**src/rtl/ext_mem_pkg.sv**
```systemverilog
// Shared types and sizing helpers for the external RAM bus arbiter.
package ext_mem_pkg;

  localparam int unsigned ADDR_W_DEF = 11;
  localparam int unsigned DATA_W_DEF = 4;

  typedef enum logic [2:0] {
    StIdle,
    StRd,
    StWrSetup,
    StWrPulse,
    StWrHold
  } state_e;

  // Wide enough to count down from the longer of the two wait phases.
  function automatic int unsigned cnt_width(input int unsigned rd_wait,
                                            input int unsigned wr_pulse);
    int unsigned m;
    m = (rd_wait > wr_pulse) ? rd_wait : wr_pulse;
    return $clog2(m + 1);
  endfunction

endpackage

```
**src/rtl/rr_arbiter2.sv**
```systemverilog
// Two-way round-robin arbiter: masked requests, priority flips toward the loser on update.
module rr_arbiter2 (
  input  logic       clk,
  input  logic       rst_n,
  input  logic [1:0] req,
  input  logic [1:0] mask,
  input  logic       update,
  output logic [1:0] gnt
);

  logic       prio_q;  // 0: port 0 favoured, 1: port 1 favoured
  logic [1:0] eff_req;

  assign eff_req = req & ~mask;

  always_comb begin
    gnt = 2'b00;
    case (eff_req)
      2'b01:   gnt = 2'b01;
      2'b10:   gnt = 2'b10;
      2'b11:   gnt = prio_q ? 2'b10 : 2'b01;
      default: gnt = 2'b00;
    endcase
  end

  always_ff @(posedge clk or negedge rst_n) begin
    if (!rst_n) begin
      prio_q <= 1'b0;
    end else if (update && (gnt != 2'b00)) begin
      prio_q <= gnt[0];
    end
  end

endmodule

```
**src/rtl/ext_mem_arbiter.sv**
```systemverilog
// Owns the off-chip RAM pins: arbitrates CPU (port 0) and loader (port 1) and sequences
// each access so the address is stable around the write strobe.
module ext_mem_arbiter
  import ext_mem_pkg::*;
#(
  parameter int unsigned ADDR_W   = ADDR_W_DEF,
  parameter int unsigned DATA_W   = DATA_W_DEF,
  parameter int unsigned RD_WAIT  = 1,
  parameter int unsigned WR_PULSE = 1
) (
  input  logic              clk,
  input  logic              rst_n,
  input  logic              en,
  input  logic              req0,
  input  logic              req1,
  input  logic              we0,
  input  logic              we1,
  input  logic [ADDR_W-1:0] addr0,
  input  logic [ADDR_W-1:0] addr1,
  input  logic [DATA_W-1:0] wdata0,
  input  logic [DATA_W-1:0] wdata1,
  output logic              ack0,
  output logic              ack1,
  output logic [DATA_W-1:0] rdata,
  output logic [ADDR_W-1:0] mem_addr,
  output logic              mem_rw,
  output logic [DATA_W-1:0] mem_wdata,
  output logic              mem_data_oe,
  input  logic [DATA_W-1:0] mem_rdata
);

  localparam int unsigned CntW = cnt_width(RD_WAIT, WR_PULSE);

  state_e            state_q, state_d;
  logic [CntW-1:0]   cnt_q, cnt_d;
  logic              port_q, port_d;
  logic [ADDR_W-1:0] addr_q, addr_d;
  logic [DATA_W-1:0] wdata_q, wdata_d;
  logic [DATA_W-1:0] rdata_q, rdata_d;
  logic              rw_q, rw_d;
  logic              oe_q, oe_d;
  logic              ack0_q, ack0_d;
  logic              ack1_q, ack1_d;
  logic [1:0]        gnt;

  // A port whose ack is showing is masked so a not-yet-dropped request is not re-served.
  rr_arbiter2 u_rr_arbiter2 (
    .clk    (clk),
    .rst_n  (rst_n),
    .req    ({req1 & en, req0 & en}),
    .mask   ({ack1_q, ack0_q}),
    .update (state_q == StIdle),
    .gnt    (gnt)
  );

  always_comb begin
    state_d = state_q;
    cnt_d   = cnt_q;
    port_d  = port_q;
    addr_d  = addr_q;
    wdata_d = wdata_q;
    rdata_d = rdata_q;
    rw_d    = 1'b0;
    oe_d    = oe_q;
    ack0_d  = 1'b0;
    ack1_d  = 1'b0;

    unique case (state_q)
      StIdle: begin
        oe_d    = 1'b0;
        wdata_d = '0;
        if (gnt != 2'b00) begin
          port_d = gnt[1];
          addr_d = gnt[1] ? addr1 : addr0;
          if (gnt[1] ? we1 : we0) begin
            wdata_d = gnt[1] ? wdata1 : wdata0;
            oe_d    = 1'b1;
            state_d = StWrSetup;
          end else begin
            cnt_d   = CntW'(RD_WAIT - 1);
            state_d = StRd;
          end
        end
      end
      StRd: begin
        if (cnt_q == '0) begin
          rdata_d = mem_rdata;
          ack0_d  = ~port_q;
          ack1_d  = port_q;
          state_d = StIdle;
        end else begin
          cnt_d = cnt_q - 1'b1;
        end
      end
      StWrSetup: begin
        rw_d    = 1'b1;
        cnt_d   = CntW'(WR_PULSE - 1);
        state_d = StWrPulse;
      end
      StWrPulse: begin
        if (cnt_q == '0) begin
          state_d = StWrHold;
        end else begin
          rw_d  = 1'b1;
          cnt_d = cnt_q - 1'b1;
        end
      end
      StWrHold: begin
        oe_d    = 1'b0;
        wdata_d = '0;
        ack0_d  = ~port_q;
        ack1_d  = port_q;
        state_d = StIdle;
      end
      default: state_d = StIdle;
    endcase
  end

  always_ff @(posedge clk or negedge rst_n) begin
    if (!rst_n) begin
      state_q <= StIdle;
      cnt_q   <= '0;
      port_q  <= 1'b0;
      addr_q  <= '0;
      wdata_q <= '0;
      rdata_q <= '0;
      rw_q    <= 1'b0;
      oe_q    <= 1'b0;
      ack0_q  <= 1'b0;
      ack1_q  <= 1'b0;
    end else begin
      state_q <= state_d;
      cnt_q   <= cnt_d;
      port_q  <= port_d;
      addr_q  <= addr_d;
      wdata_q <= wdata_d;
      rdata_q <= rdata_d;
      rw_q    <= rw_d;
      oe_q    <= oe_d;
      ack0_q  <= ack0_d;
      ack1_q  <= ack1_d;
    end
  end

  assign ack0        = ack0_q;
  assign ack1        = ack1_q;
  assign rdata       = rdata_q;
  assign mem_addr    = addr_q;
  assign mem_rw      = rw_q;
  assign mem_wdata   = wdata_q;
  assign mem_data_oe = oe_q;

endmodule

```
**config.mk**
```make
export PLATFORM = ihp-sg13g2
export DESIGN_NAME = ext_mem_arbiter
export DESIGN_NICKNAME = d
export VERILOG_FILES = /design/src/rtl/ext_mem_pkg.sv /design/src/rtl/rr_arbiter2.sv /design/src/rtl/ext_mem_arbiter.sv
export SDC_FILE = /design/constraint.sdc
export NUM_CORES = 1
export LEC_CHECK = 0
export BUFFER_PORTS_ARGS = -buffer_cell sg13g2_buf_2
export CAP_MARGIN = 30
export CORE_MARGIN = 25
export CORE_UTILIZATION = 48
export DETAILED_ROUTE_END_ITERATION = 6
export GPL_ROUTABILITY_DRIVEN = 0
export PLACE_DENSITY = 0.84
export REMOVE_ABC_BUFFERS = 1
export SETUP_SLACK_MARGIN = 0.2
export SLEW_MARGIN = 20
export SYNTH_ARGS = -nofsm -noshare
export SYNTH_HDL_FRONTEND = slang
export SYNTH_HIERARCHICAL = 1
export SYNTH_SLANG_ARGS = --single-unit
export TNS_END_PERCENT = 50
```
**constraint.sdc**
```tcl
create_clock -name clk -period 1.4 [get_ports clk]
set_input_delay 0.14 -clock clk [delete_from_list [all_inputs] [get_ports clk]]
set_output_delay 0.14 -clock clk [all_outputs]
set_load 0.02 [all_outputs]
```
**ihp-sg13g2_excerpts/config.mk**
```make
# From ihp-sg13g2/config.mk (excerpt)
# A value set with ?= is a default, which the design's own settings replace.
export DONT_USE_CELLS += \
sg13g2_lgcp_1 \
sg13g2_sighold \
sg13g2_slgcp_1 \
sg13g2_dfrbp_2
export IO_PLACER_V ?= Metal2
export IO_PLACER_H ?= Metal3
export MIN_ROUTING_LAYER    ?= Metal2
export MAX_ROUTING_LAYER    ?= Metal5
```
**ihp-sg13g2_excerpts/tech.lef**
```lef
# From ihp-sg13g2/lef/sg13g2_tech.lef (excerpt)
LAYER Metal1
  TYPE ROUTING ;
  DIRECTION HORIZONTAL ;
  PITCH 0.42 ;
  WIDTH 0.16 ;
END Metal1
LAYER Metal2
  TYPE ROUTING ;
  DIRECTION VERTICAL ;
  PITCH 0.48 ;
  WIDTH 0.20 ;
END Metal2
LAYER Metal3
  TYPE ROUTING ;
  DIRECTION HORIZONTAL ;
  PITCH 0.42 ;
  WIDTH 0.20 ;
END Metal3
LAYER Metal4
  TYPE ROUTING ;
  DIRECTION VERTICAL ;
  PITCH 0.48 ;
  WIDTH 0.20 ;
END Metal4
LAYER Metal5
  TYPE ROUTING ;
  DIRECTION HORIZONTAL ;
  PITCH 0.42 ;
  WIDTH 0.20 ;
END Metal5
# From ihp-sg13g2/lef/sg13g2_stdcell.lef (excerpt)
SITE CoreSite
  CLASS CORE ;
  SIZE 0.48 BY 3.78 ;
END CoreSite
```
**ihp-sg13g2_excerpts/setRC.tcl**
```tcl
# From ihp-sg13g2/setRC.tcl (excerpt)
# Resistance in kohm and capacitance in pF, per um of wire. Final timing uses extracted values instead.
set_layer_rc -layer Metal2 -resistance 2.53519E-03 -capacitance 1.69121E-04
set_layer_rc -layer Metal3 -resistance 1.54329E-03 -capacitance 1.82832E-04
set_layer_rc -layer Metal4 -resistance 6.31424E-04 -capacitance 1.66454E-04
set_layer_rc -layer Metal5 -resistance 6.84051E-04 -capacitance 8.57431E-05
set_wire_rc -signal -resistance 2.07259E-03 -capacitance 1.73072E-04
set_wire_rc -clock -resistance 2.48603E-03 -capacitance 1.44812E-04
```
**ihp-sg13g2_excerpts/cells.lib**
```liberty
/* An excerpt, not the whole library; the values are those that the flow read. Cells: for some kinds
   of gate, the type with the most total area after synthesis of run 1. Some cells of the worst
   setup path after synthesis of run 1 are included. Delay tables are given for some arcs of that
   path. Where several tables fit an arc's edges, the slowest sets its delay; tables that set no
   delay on this path are left out. Further tables are examples, with their first few index points
   only. Everything else is left out. */
/* ihp-sg13g2/lib/sg13g2_stdcell_typ_1p20V_25C.lib */
library (sg13g2_stdcell_typ_1p20V_25C) {
  delay_model : table_lookup;
  capacitive_load_unit (1,pf);
  leakage_power_unit : "1pW";
  time_unit : "1ns";
  voltage_unit : "1V";
  nom_temperature : 25;
  nom_voltage : 1.2;
  operating_conditions (sg13g2_stdcell_typ_1p20V_25C) {
    process : 1;
    temperature : 25;
    voltage : 1.2;
  }
  power_lut_template (POWER_7x7ds1) {
    variable_1 : input_transition_time;
    variable_2 : total_output_net_capacitance;
  }
  lu_table_template (TIMING_DELAY_7x7ds1) {
    variable_1 : input_net_transition;
    variable_2 : total_output_net_capacitance;
  }
  power_lut_template (passive_POWER_7x1ds1) {
    variable_1 : input_transition_time;
  }
  cell (sg13g2_dfrbpq_1) {
    area : 48.9888;
    cell_leakage_power : 510.516;
    pin (Q) {
      direction : "output";
      function : "IQ";
    }
    pin (CLK) {
      direction : "input";
      capacitance : 0.00276968;
      internal_power () {
        rise_power (passive_POWER_7x1ds1) {
          index_1 ("0.0186, 0.0966, 0.174");
          values ( \
            "0.0110468, 0.0106605, 0.0106869" \
          );
        }
      }
    }
    pin (D) {
      direction : "input";
      capacitance : 0.00141962;
    }
    pin (RESET_B) {
      direction : "input";
      capacitance : 0.00508666;
    }
    ff (IQ,IQN) {
      clear : "RESET_B'";
      clocked_on : "CLK";
      next_state : "D";
    }
  }
  cell (sg13g2_mux2_1) {
    area : 18.144;
    cell_leakage_power : 246.339;
    pin (X) {
      direction : "output";
      function : "(!S*A0)+(S*A1)";
      timing () {
        related_pin : "S";
        timing_sense : negative_unate;
        timing_type : combinational;
        when : "(A0 * !A1)";
        cell_fall (TIMING_DELAY_7x7ds1) {
          index_1 ("0.0186, 0.0966, 0.174, 0.3294, 0.6408, 1.263, 2.5074");
          index_2 ("0.001, 0.0234, 0.039, 0.0648, 0.108, 0.18, 0.3");
          values ( \
            "0.138607, 0.204684, 0.240811, 0.299048, 0.395457, 0.555442, 0.821987", \
            "0.171992, 0.237997, 0.274246, 0.332492, 0.428918, 0.58914, 0.855724", \
            "0.193266, 0.259153, 0.295551, 0.353757, 0.450214, 0.610351, 0.876965", \
            "0.223782, 0.289763, 0.326061, 0.384371, 0.480781, 0.640974, 0.90745", \
            "0.268417, 0.334422, 0.370815, 0.429111, 0.525507, 0.685743, 0.952196", \
            "0.330238, 0.396961, 0.433315, 0.491585, 0.588106, 0.748273, 1.01484", \
            "0.412935, 0.481315, 0.517845, 0.576458, 0.672935, 0.833431, 1.0999" \
          );
        }
      }
      internal_power () {
        related_pin : "S";
        rise_power (POWER_7x7ds1) {
          index_1 ("0.0186, 0.0966, 0.174");
          index_2 ("0.001, 0.0234");
          values ( \
            "0.00907677, 0.00945737", \
            "0.00898543, 0.00934673", \
            "0.00895423, 0.00924473" \
          );
        }
      }
    }
    pin (A0) {
      direction : "input";
      capacitance : 0.00278055;
    }
    pin (A1) {
      direction : "input";
      capacitance : 0.00288461;
    }
    pin (S) {
      direction : "input";
      capacitance : 0.00505031;
    }
  }
  cell (sg13g2_nand2b_1) {
    area : 9.072;
    pin (Y) {
      direction : "output";
      function : "!(!A_N*B)";
      timing () {
        related_pin : "A_N";
        timing_sense : positive_unate;
        timing_type : combinational;
        cell_fall (TIMING_DELAY_7x7ds1) {
          index_1 ("0.0186, 0.0966, 0.174, 0.3294, 0.6408, 1.263, 2.5074");
          index_2 ("0.001, 0.0234, 0.039, 0.0648, 0.108, 0.18, 0.3");
          values ( \
            "0.0626503, 0.158686, 0.222765, 0.32854, 0.505194, 0.799829, 1.29049", \
            "0.0948581, 0.191487, 0.25572, 0.361616, 0.538731, 0.83314, 1.32399", \
            "0.11484, 0.211766, 0.276001, 0.381948, 0.558875, 0.853438, 1.34449", \
            "0.142651, 0.240671, 0.305152, 0.411212, 0.588038, 0.882696, 1.37386", \
            "0.179495, 0.280579, 0.34457, 0.450354, 0.627321, 0.922105, 1.41301", \
            "0.224471, 0.333789, 0.397423, 0.502937, 0.67897, 0.973889, 1.46451", \
            "0.27708, 0.403655, 0.467955, 0.573956, 0.750569, 1.04411, 1.53455" \
          );
        }
      }
    }
    pin (A_N) {
      direction : "input";
      capacitance : 0.00224218;
    }
    pin (B) {
      direction : "input";
      capacitance : 0.00302537;
    }
  }
  cell (sg13g2_o21ai_1) {
    area : 9.072;
    cell_leakage_power : 126.64;
    pin (Y) {
      direction : "output";
      function : "!((A1+A2)*B1)";
    }
    pin (A1) {
      direction : "input";
      capacitance : 0.00337155;
    }
    pin (A2) {
      direction : "input";
      capacitance : 0.0033406;
    }
    pin (B1) {
      direction : "input";
      capacitance : 0.00320963;
    }
  }
  cell (sg13g2_or2_1) {
    area : 9.072;
    pin (X) {
      direction : "output";
      function : "(A+B)";
      timing () {
        related_pin : "A";
        timing_sense : positive_unate;
        timing_type : combinational;
        cell_fall (TIMING_DELAY_7x7ds1) {
          index_1 ("0.0186, 0.0966, 0.174, 0.3294, 0.6408, 1.263, 2.5074");
          index_2 ("0.001, 0.0234, 0.039, 0.0648, 0.108, 0.18, 0.3");
          values ( \
            "0.0927283, 0.157376, 0.193404, 0.251186, 0.347438, 0.507274, 0.773598", \
            "0.122088, 0.187558, 0.223618, 0.281505, 0.377676, 0.537585, 0.803749", \
            "0.142595, 0.209748, 0.246085, 0.304107, 0.400403, 0.56034, 0.826462", \
            "0.172335, 0.242905, 0.279786, 0.338107, 0.434607, 0.594686, 0.861024", \
            "0.213307, 0.291009, 0.328787, 0.387454, 0.484162, 0.64445, 0.910705", \
            "0.26711, 0.357022, 0.396859, 0.456482, 0.553222, 0.713341, 0.979829", \
            "0.336375, 0.446058, 0.490839, 0.553883, 0.653295, 0.813734, 1.08136" \
          );
        }
      }
    }
    pin (A) {
      direction : "input";
      capacitance : 0.00246875;
    }
    pin (B) {
      direction : "input";
      capacitance : 0.00229712;
    }
  }
}
```
; ---- Cells and area after synthesis of run 1, for the excerpt's cell types
[synth_cell_usage]
columns = lib_cell, count, area_um2
row1 = dfrbpq_1, 28, 1371.7
row2 = mux2_1, 27, 489.9
row3 = o21ai_1, 11, 99.8
row4 = nand2b_1, 1, 9.1
row5 = or2_1, 1, 9.1
row6 = other types (17), 44, 444.5
row7 = total, 112, 2424.0

; ---- Cell delays on the worst setup path before layout of run 1
; OpenSTA, ideal clock, no wires.
[synth_launch]
kind = register to register
launch_clock_arrival_ns = 0.0000
[synth_arcs]
columns = lib_cell, arc, edge_in_out, in_slew_ns, fanout, load_pF, arc_delay_ns, t_out_ns
row1 = dfrbpq_1, CLK to Q, rise to fall, 0.0000, 2, 0.0222, 0.1972, 0.1972
row2 = nand2b_1, A_N to Y, fall to fall, 0.0753, 3, 0.0114, 0.1307, 0.3279
row3 = o21ai_1, A2 to Y, fall to rise, 0.0795, 1, 0.0029, 0.0954, 0.4233
row4 = inv_1, A to Y, rise to fall, 0.0743, 1, 0.0022, 0.0379, 0.4612
row5 = buf_1, A to X, fall to fall, 0.0244, 5, 0.0173, 0.0954, 0.5566
row6 = or2_1, A to X, fall to fall, 0.0620, 3, 0.0114, 0.1394, 0.6960
row7 = nand2_2, B to Y, fall to rise, 0.0530, 2, 0.0090, 0.0481, 0.7441
row8 = buf_4, A to X, rise to rise, 0.0378, 10, 0.0510, 0.1221, 0.8662
row9 = mux2_1, S to X, rise to fall, 0.0670, 1, 0.0014, 0.1606, 1.0268
[synth_capture]
t_arrival_ns = 1.0268
t_required_ns = 1.2779
slack_ns = 0.2511

==> flow_summary.yaml, run 1 <==
status:
  outcome: "finished clean"
clocking:
  cts_buffers: 5
  clock-sinks: 28
  cts_max_level: 2
  cts-root-buf: "buf_4"
  insertion_delay_ps: 200
  clk_pin_slew_ps: 50
  cts_max_path_buffers: 2
  cts_tree: "done"
synthesis:
  synth_top_area_share_pct: 56.59
  syn_area_per_cell_sq_um: 21.64
  synth_top_area_cell: "dfrbpq_1"
  ys_seq_elements: 28
  ys_seq_area_share_pct: 56.59
  netlist_area_sq_um: 2424
  yosys-top-cells-area: "dfrbpq_1, mux2_1, o21ai_1, a21oi_1, and2_1"
  ys_warn_count: 4
  ys_types: 22
  synth-main-ff-cell: "dfrbpq_1"
  syn_inst: 112
die:
  die_area_sq_um: 14660
  die_x_um: 121.1
  rows: 18
  io_pins: 64
  taps: 0
  die_h_um: 121.1
  initial_core_util_pct: 50.49
  core_area_sq_um: 4801
sta:
  clock.fmax_mhz: 896.4
  final_max_slew_viol_count: 0
  fin_crit_ps: 1116
  finalClockSkew_ps: 4.271
  whs_ps: 139.0
  hold_viol_final: 0
  setup_viol: 0
  slew_headroom_pct: 90.09
  finalCritPeriodShare_pct: 79.68
  drv_fanout: 0
  worst_pin_slew_ps: 248.4
  layout_setup_ws_ps: 284.5
  tns_ps: 0
  rsz0062_at_grt: "false"
routing:
  wl_per_cell_um: 30.99
  route.detailed.drc: 0
  first_pass_iters: 4
  wl_metal2_um: 3304
  wl_metal3_um: 2301
  drt_iter0_drc: 64
  metal4WireLength_um: 94
  wl_um: 5702
  viasPerCell: 5.685
  vias: 1046
  antenna_left: 0
  top_layer_used: "Metal5"
final_layout:
  layout_common_cells: "buf_2, dfrbpq_1, mux2_1"
  n_antenna_cell: 0
  drive_gt1_share_pct: 41.30
  nNetsFinal: 227
  area_delta_synth_final_pct: 27.10
  fin_area_sq_um: 3081
  final_common_cell: "buf_2"
place:
  dp_slack_ps: 142.3
  dp_hpwl_um: 4818
  io_buffers: 63
  place_area_sq_um: 2987
global_route:
  antenna_found_initial: 0
  overflow: 0
  grt.total_usage_pct: 5.569
  grt_pass1_vias: 1092
  grt_pass1_wl_um: 8352
  grt_max_degree: 9
worst_setup_path:
  slowest_stage: "dfrbpq_1"
  cp-end-kind: "flip-flop"
  cpPeakStageDelay_ps: 190
  crit_chain: "nand2b_2 -> o21ai_1 -> inv_1 -> or2_1 -> nand2_2 -> buf_8 -> mux2_1"
  critical_path_buf_inv_count: 2
  worst-endpoint-required_ps: 1480
  cp_top_family: "simple AND/OR/NAND/NOR gates"
  crit_path_start_kind: "flip-flop"
  path_class: "flip-flop to flip-flop"
  crit_fanout: 8
  arrival_ps: 1200
pwr:
  power.density_nw_per_um2: 986.3
  leakage_nw: 125.9
  peakVddDrop_v: 0.005469
job:
  cap_viol_max_count: 0
min_path:
  hold_path_class: "input port to flip-flop"
-- cell usage after synthesis (2+ instances only) --
cell      instances
dfrbpq_1         28
mux2_1           27
buf_1             4
a21oi_1           7
nand2_1           2
and2_1            6
o21ai_1          11
nor3_1            2
nor2_1            2
nor3_2            2
nor2b_1           6
inv_1             4
a21o_1            2
-- metal layers --
metal	global-route usage, %	up-vias
Metal3	7.859	21
Metal4	0	2
Metal2	15.30	470
Metal1	-	553
Metal5	0	-
-- worst paths after layout --
path                         startpoint           end  slack [ps]  depth (start not counted)
max                                ack0   mem_addr[7]         280                          7
min                        mem_rdata[1]      rdata[1]         140                          2
max reg2reg                        ack0   mem_addr[7]         280                          7
min reg2reg                      port_q          ack0         270                          1
max in group asynchronous         rst_n   mem_addr[3]         920                          2
min in group asynchronous         rst_n  mem_wdata[3]         180                          1
-- kinds of logic after synthesis --
kind of cell           Yosys count  share of synthesized area [%]
flip-flops                      28                          56.59
multiplexers                    27                          20.21
AND/OR/NAND/NOR                 25                          9.880
AO/OA/AOI/OAI                   20                          7.784
buffers and inverters           11                          4.940
XOR/XNOR                         1                         0.5988
-- power breakdown --
part | total, W | switching, W | internal [W]
sequential | 0.00170 | 0.000130 | 0.00157
combinational | 0.00104 | 0.000526 | 0.000515
clock | 0.000294 | 0.000162 | 0.000132
-- through the flow --
step                      utilization [%]  total power, W  std cells
final                               64.17        0.003039        184
after global routing                64.17        0.003197        184
after CTS                           63.72        0.003056        183
after global placement              62.21        0.002717        178
after detailed placement            62.21        0.002763        178
after floorplan                         -        0.002308        105
-- sequential cells by signal (all words and copies together), names as in the netlist --
| signal | cells |
|---|---|
| mem_addr | 11 |
| mem_wdata | 4 |
| rdata | 4 |
| state_q | 3 |
| ack0 | 1 |
| ack1 | 1 |
| mem_data_oe | 1 |
| mem_rw | 1 |
| port_q | 1 |
| u_rr_arbiter2/prio_q | 1 |
-- timing repair --
| action | in CTS | in global routing |
|---|---|---|
| setup buffers | 0 | 1 |
| endpoints found under the setup margin | 0 | 13 |
| resized for setup | 0 | 2 |
| hold buffers | 0 | 0 |
-- cell type report --
type	instances	area (sq um)
Fill cell	251	1720
Sequential cell	28	1372
Multi-Input combinational cell	73	938.0
Clock buffer	5	72.58
Timing Repair Buffer	74	676.8
Inverter	4	21.77
No activity file was read; power rests on OpenSTA's default activity.
==> inputs of run 2 (changes only) <==
Settings changed: CORE_UTILIZATION 48 to 43, PLACE_DENSITY 0.84 to 0.79.
Clock period 1.4 ns to 0.95 ns, I/O delays scaled along.
==> run 2 against run 1 <==
- the run now ends with negative setup slack unresolved
- first-iteration DRC count is 30% lower
- worst hold slack lost 48 ps
- critical path depth up 1
- global-route usage fell by 0.62 points
- sequential power rose by 48%
==> flow_summary.yaml, run 2 (same netlist as run 1, synthesis figures left out) <==
status:
  outcome: "finished, violations left"
  violations: "negative setup slack"
routing:
  route.detailed.drc: 0
  viasPerCell: 5.409
  first_pass_iters: 4
  wl_per_cell_um: 28.20
  vias: 1071
  wl_um: 5583
  antenna_left: 0
  drt_iter0_drc: 45
sta:
  setup_viol: 18
  layout_setup_ws_ps: -151.5
  final_max_slew_viol_count: 0
  tns_ps: -1751
  slew_headroom_pct: 91.40
  rsz0062_at_grt: "true"
  finalCritPeriodShare_pct: 116.0
  worst_pin_slew_ps: 215.5
  hold_viol_final: 0
  clock.fmax_mhz: 907.8
  fin_crit_ps: 1102
  finalClockSkew_ps: 2.409
  drv_fanout: 0
min_path:
  hold_path_class: "input port to flip-flop"
final_layout:
  layout_common_cells: "buf_2, mux2_1, dfrbpq_1"
  n_antenna_cell: 0
  drive_gt1_share_pct: 43.43
  final_common_cell: "buf_2"
  stdcell_count: 198
  multi_input_area_sq_um: 943.5
  fill_cells: 285
  area_delta_synth_final_pct: 33.91
  largest_register_ffs: 11
  seqCellArea_sq_um: 1375
  nNetsFinal: 241
clocking:
  cts_max_path_buffers: 2
  cts_tree: "done"
  cts_max_level: 2
  clock-sinks: 28
  cts_hold_buf: 0
  insertion_delay_ps: 190
  clk_pin_slew_ps: 50
  cts_buffers: 5
  cts-root-buf: "buf_4"
worst_setup_path:
  cp-end-kind: "flip-flop"
  crit_path_start_kind: "flip-flop"
  cpPeakStageDelay_ps: 190
  path_class: "flip-flop to flip-flop"
  crit_chain: "nand2b_1 -> o21ai_1 -> inv_2 -> mux2_1 -> buf_1 -> buf_1 -> o21ai_1 -> and2_1"
  crit_fanout: 4
  critical_path_buf_inv_count: 3
  worst-endpoint-required_ps: 1030
  cp_top_family: "buffers and inverters"
  slowest_stage: "dfrbpq_2"
  arrival_ps: 1180
pwr:
  leakage_nw: 153.6
  peakVddDrop_v: 0.009544
  power_w: 0.004593
  power.density_nw_per_um2: 1415
die:
  core_area_sq_um: 5343
  initial_core_util_pct: 45.37
  rows: 19
  die_h_um: 125.1
  io_pins: 64
  die_x_um: 125.1
  taps: 0
  die_area_sq_um: 15650
global_route:
  grt_max_degree: 9
  grt_pass1_wl_um: 8258
  overflow: 0
  antenna_found_initial: 0
  grt_pass1_vias: 1163
  grt.total_usage_pct: 4.946
place:
  dp_slack_ps: -176.1
  io_buffers: 63
  dp_cells: 189
  dp_hpwl_um: 4673
job:
  cap_viol_max_count: 0
[run 2: what timing repair did]
item	CTS	global route
setup endpoints to repair	24	26
gates cloned	0	0
setup buffers	2	2
pin swaps	5	3
gates resized for setup	6	5
[run 2: per-layer routing]
layer | routed length (um) | up-vias | track usage (%)
Metal3 | 2284 | 14 | 7.357
Metal5 | 0 | - | 0
Metal4 | 59 | 0 | 0
Metal2 | 3239 | 476 | 13.10
Metal1 | - | 581 | -
[run 2: power breakdown]
part	total [W]	internal, W	switching [W]
clock network	0.000436	0.000195	0.000241
registers	0.00251	0.00232	0.000183
logic	0.00165	0.000859	0.000792
[run 2: worst reg2reg max path, stage delays in order, from the launching register on]
cell and delay (ps):
dfrbpq_2 190, nand2b_1 100, o21ai_1 130, inv_2 80, mux2_1 150, buf_1 80
buf_1 80, o21ai_1 90, and2_1 110
[run 2: layout make-up]
class	instances	area share [%]
clock buffer	5	2.236
multi-input combinational	73	29.07
timing repair buffer	88	25.60
sequential	28	42.37
inverter	4	0.7267
[run 2: through the flow]
stage          utilization, %  instance area (sq um)  hold WS, ps
2_1_floorplan               -                   2326        192.0
3_3_place_gp            58.10                   3104        245.9
3_5_place_dp            58.10                   3104        241.6
4_1_cts                 60.10                   3211        87.80
5_1_grt                 60.75                   3246        78.53
6_report                60.75                   3246        91.47
[run 2: path summary, 6_finish.rpt]
check | from | slack (ps) | to | cells after the start
max in group asynchronous | rst_n | 550 | rdata[3] | 2
min | mem_rdata[0] | 90 | rdata[0] | 2
min reg2reg | port_q | 260 | ack0 | 1
max | ack0 | -150 | state_q[0] | 8
max reg2reg | ack0 | -150 | state_q[0] | 8
min in group asynchronous | rst_n | 120 | state_q[2] | 1
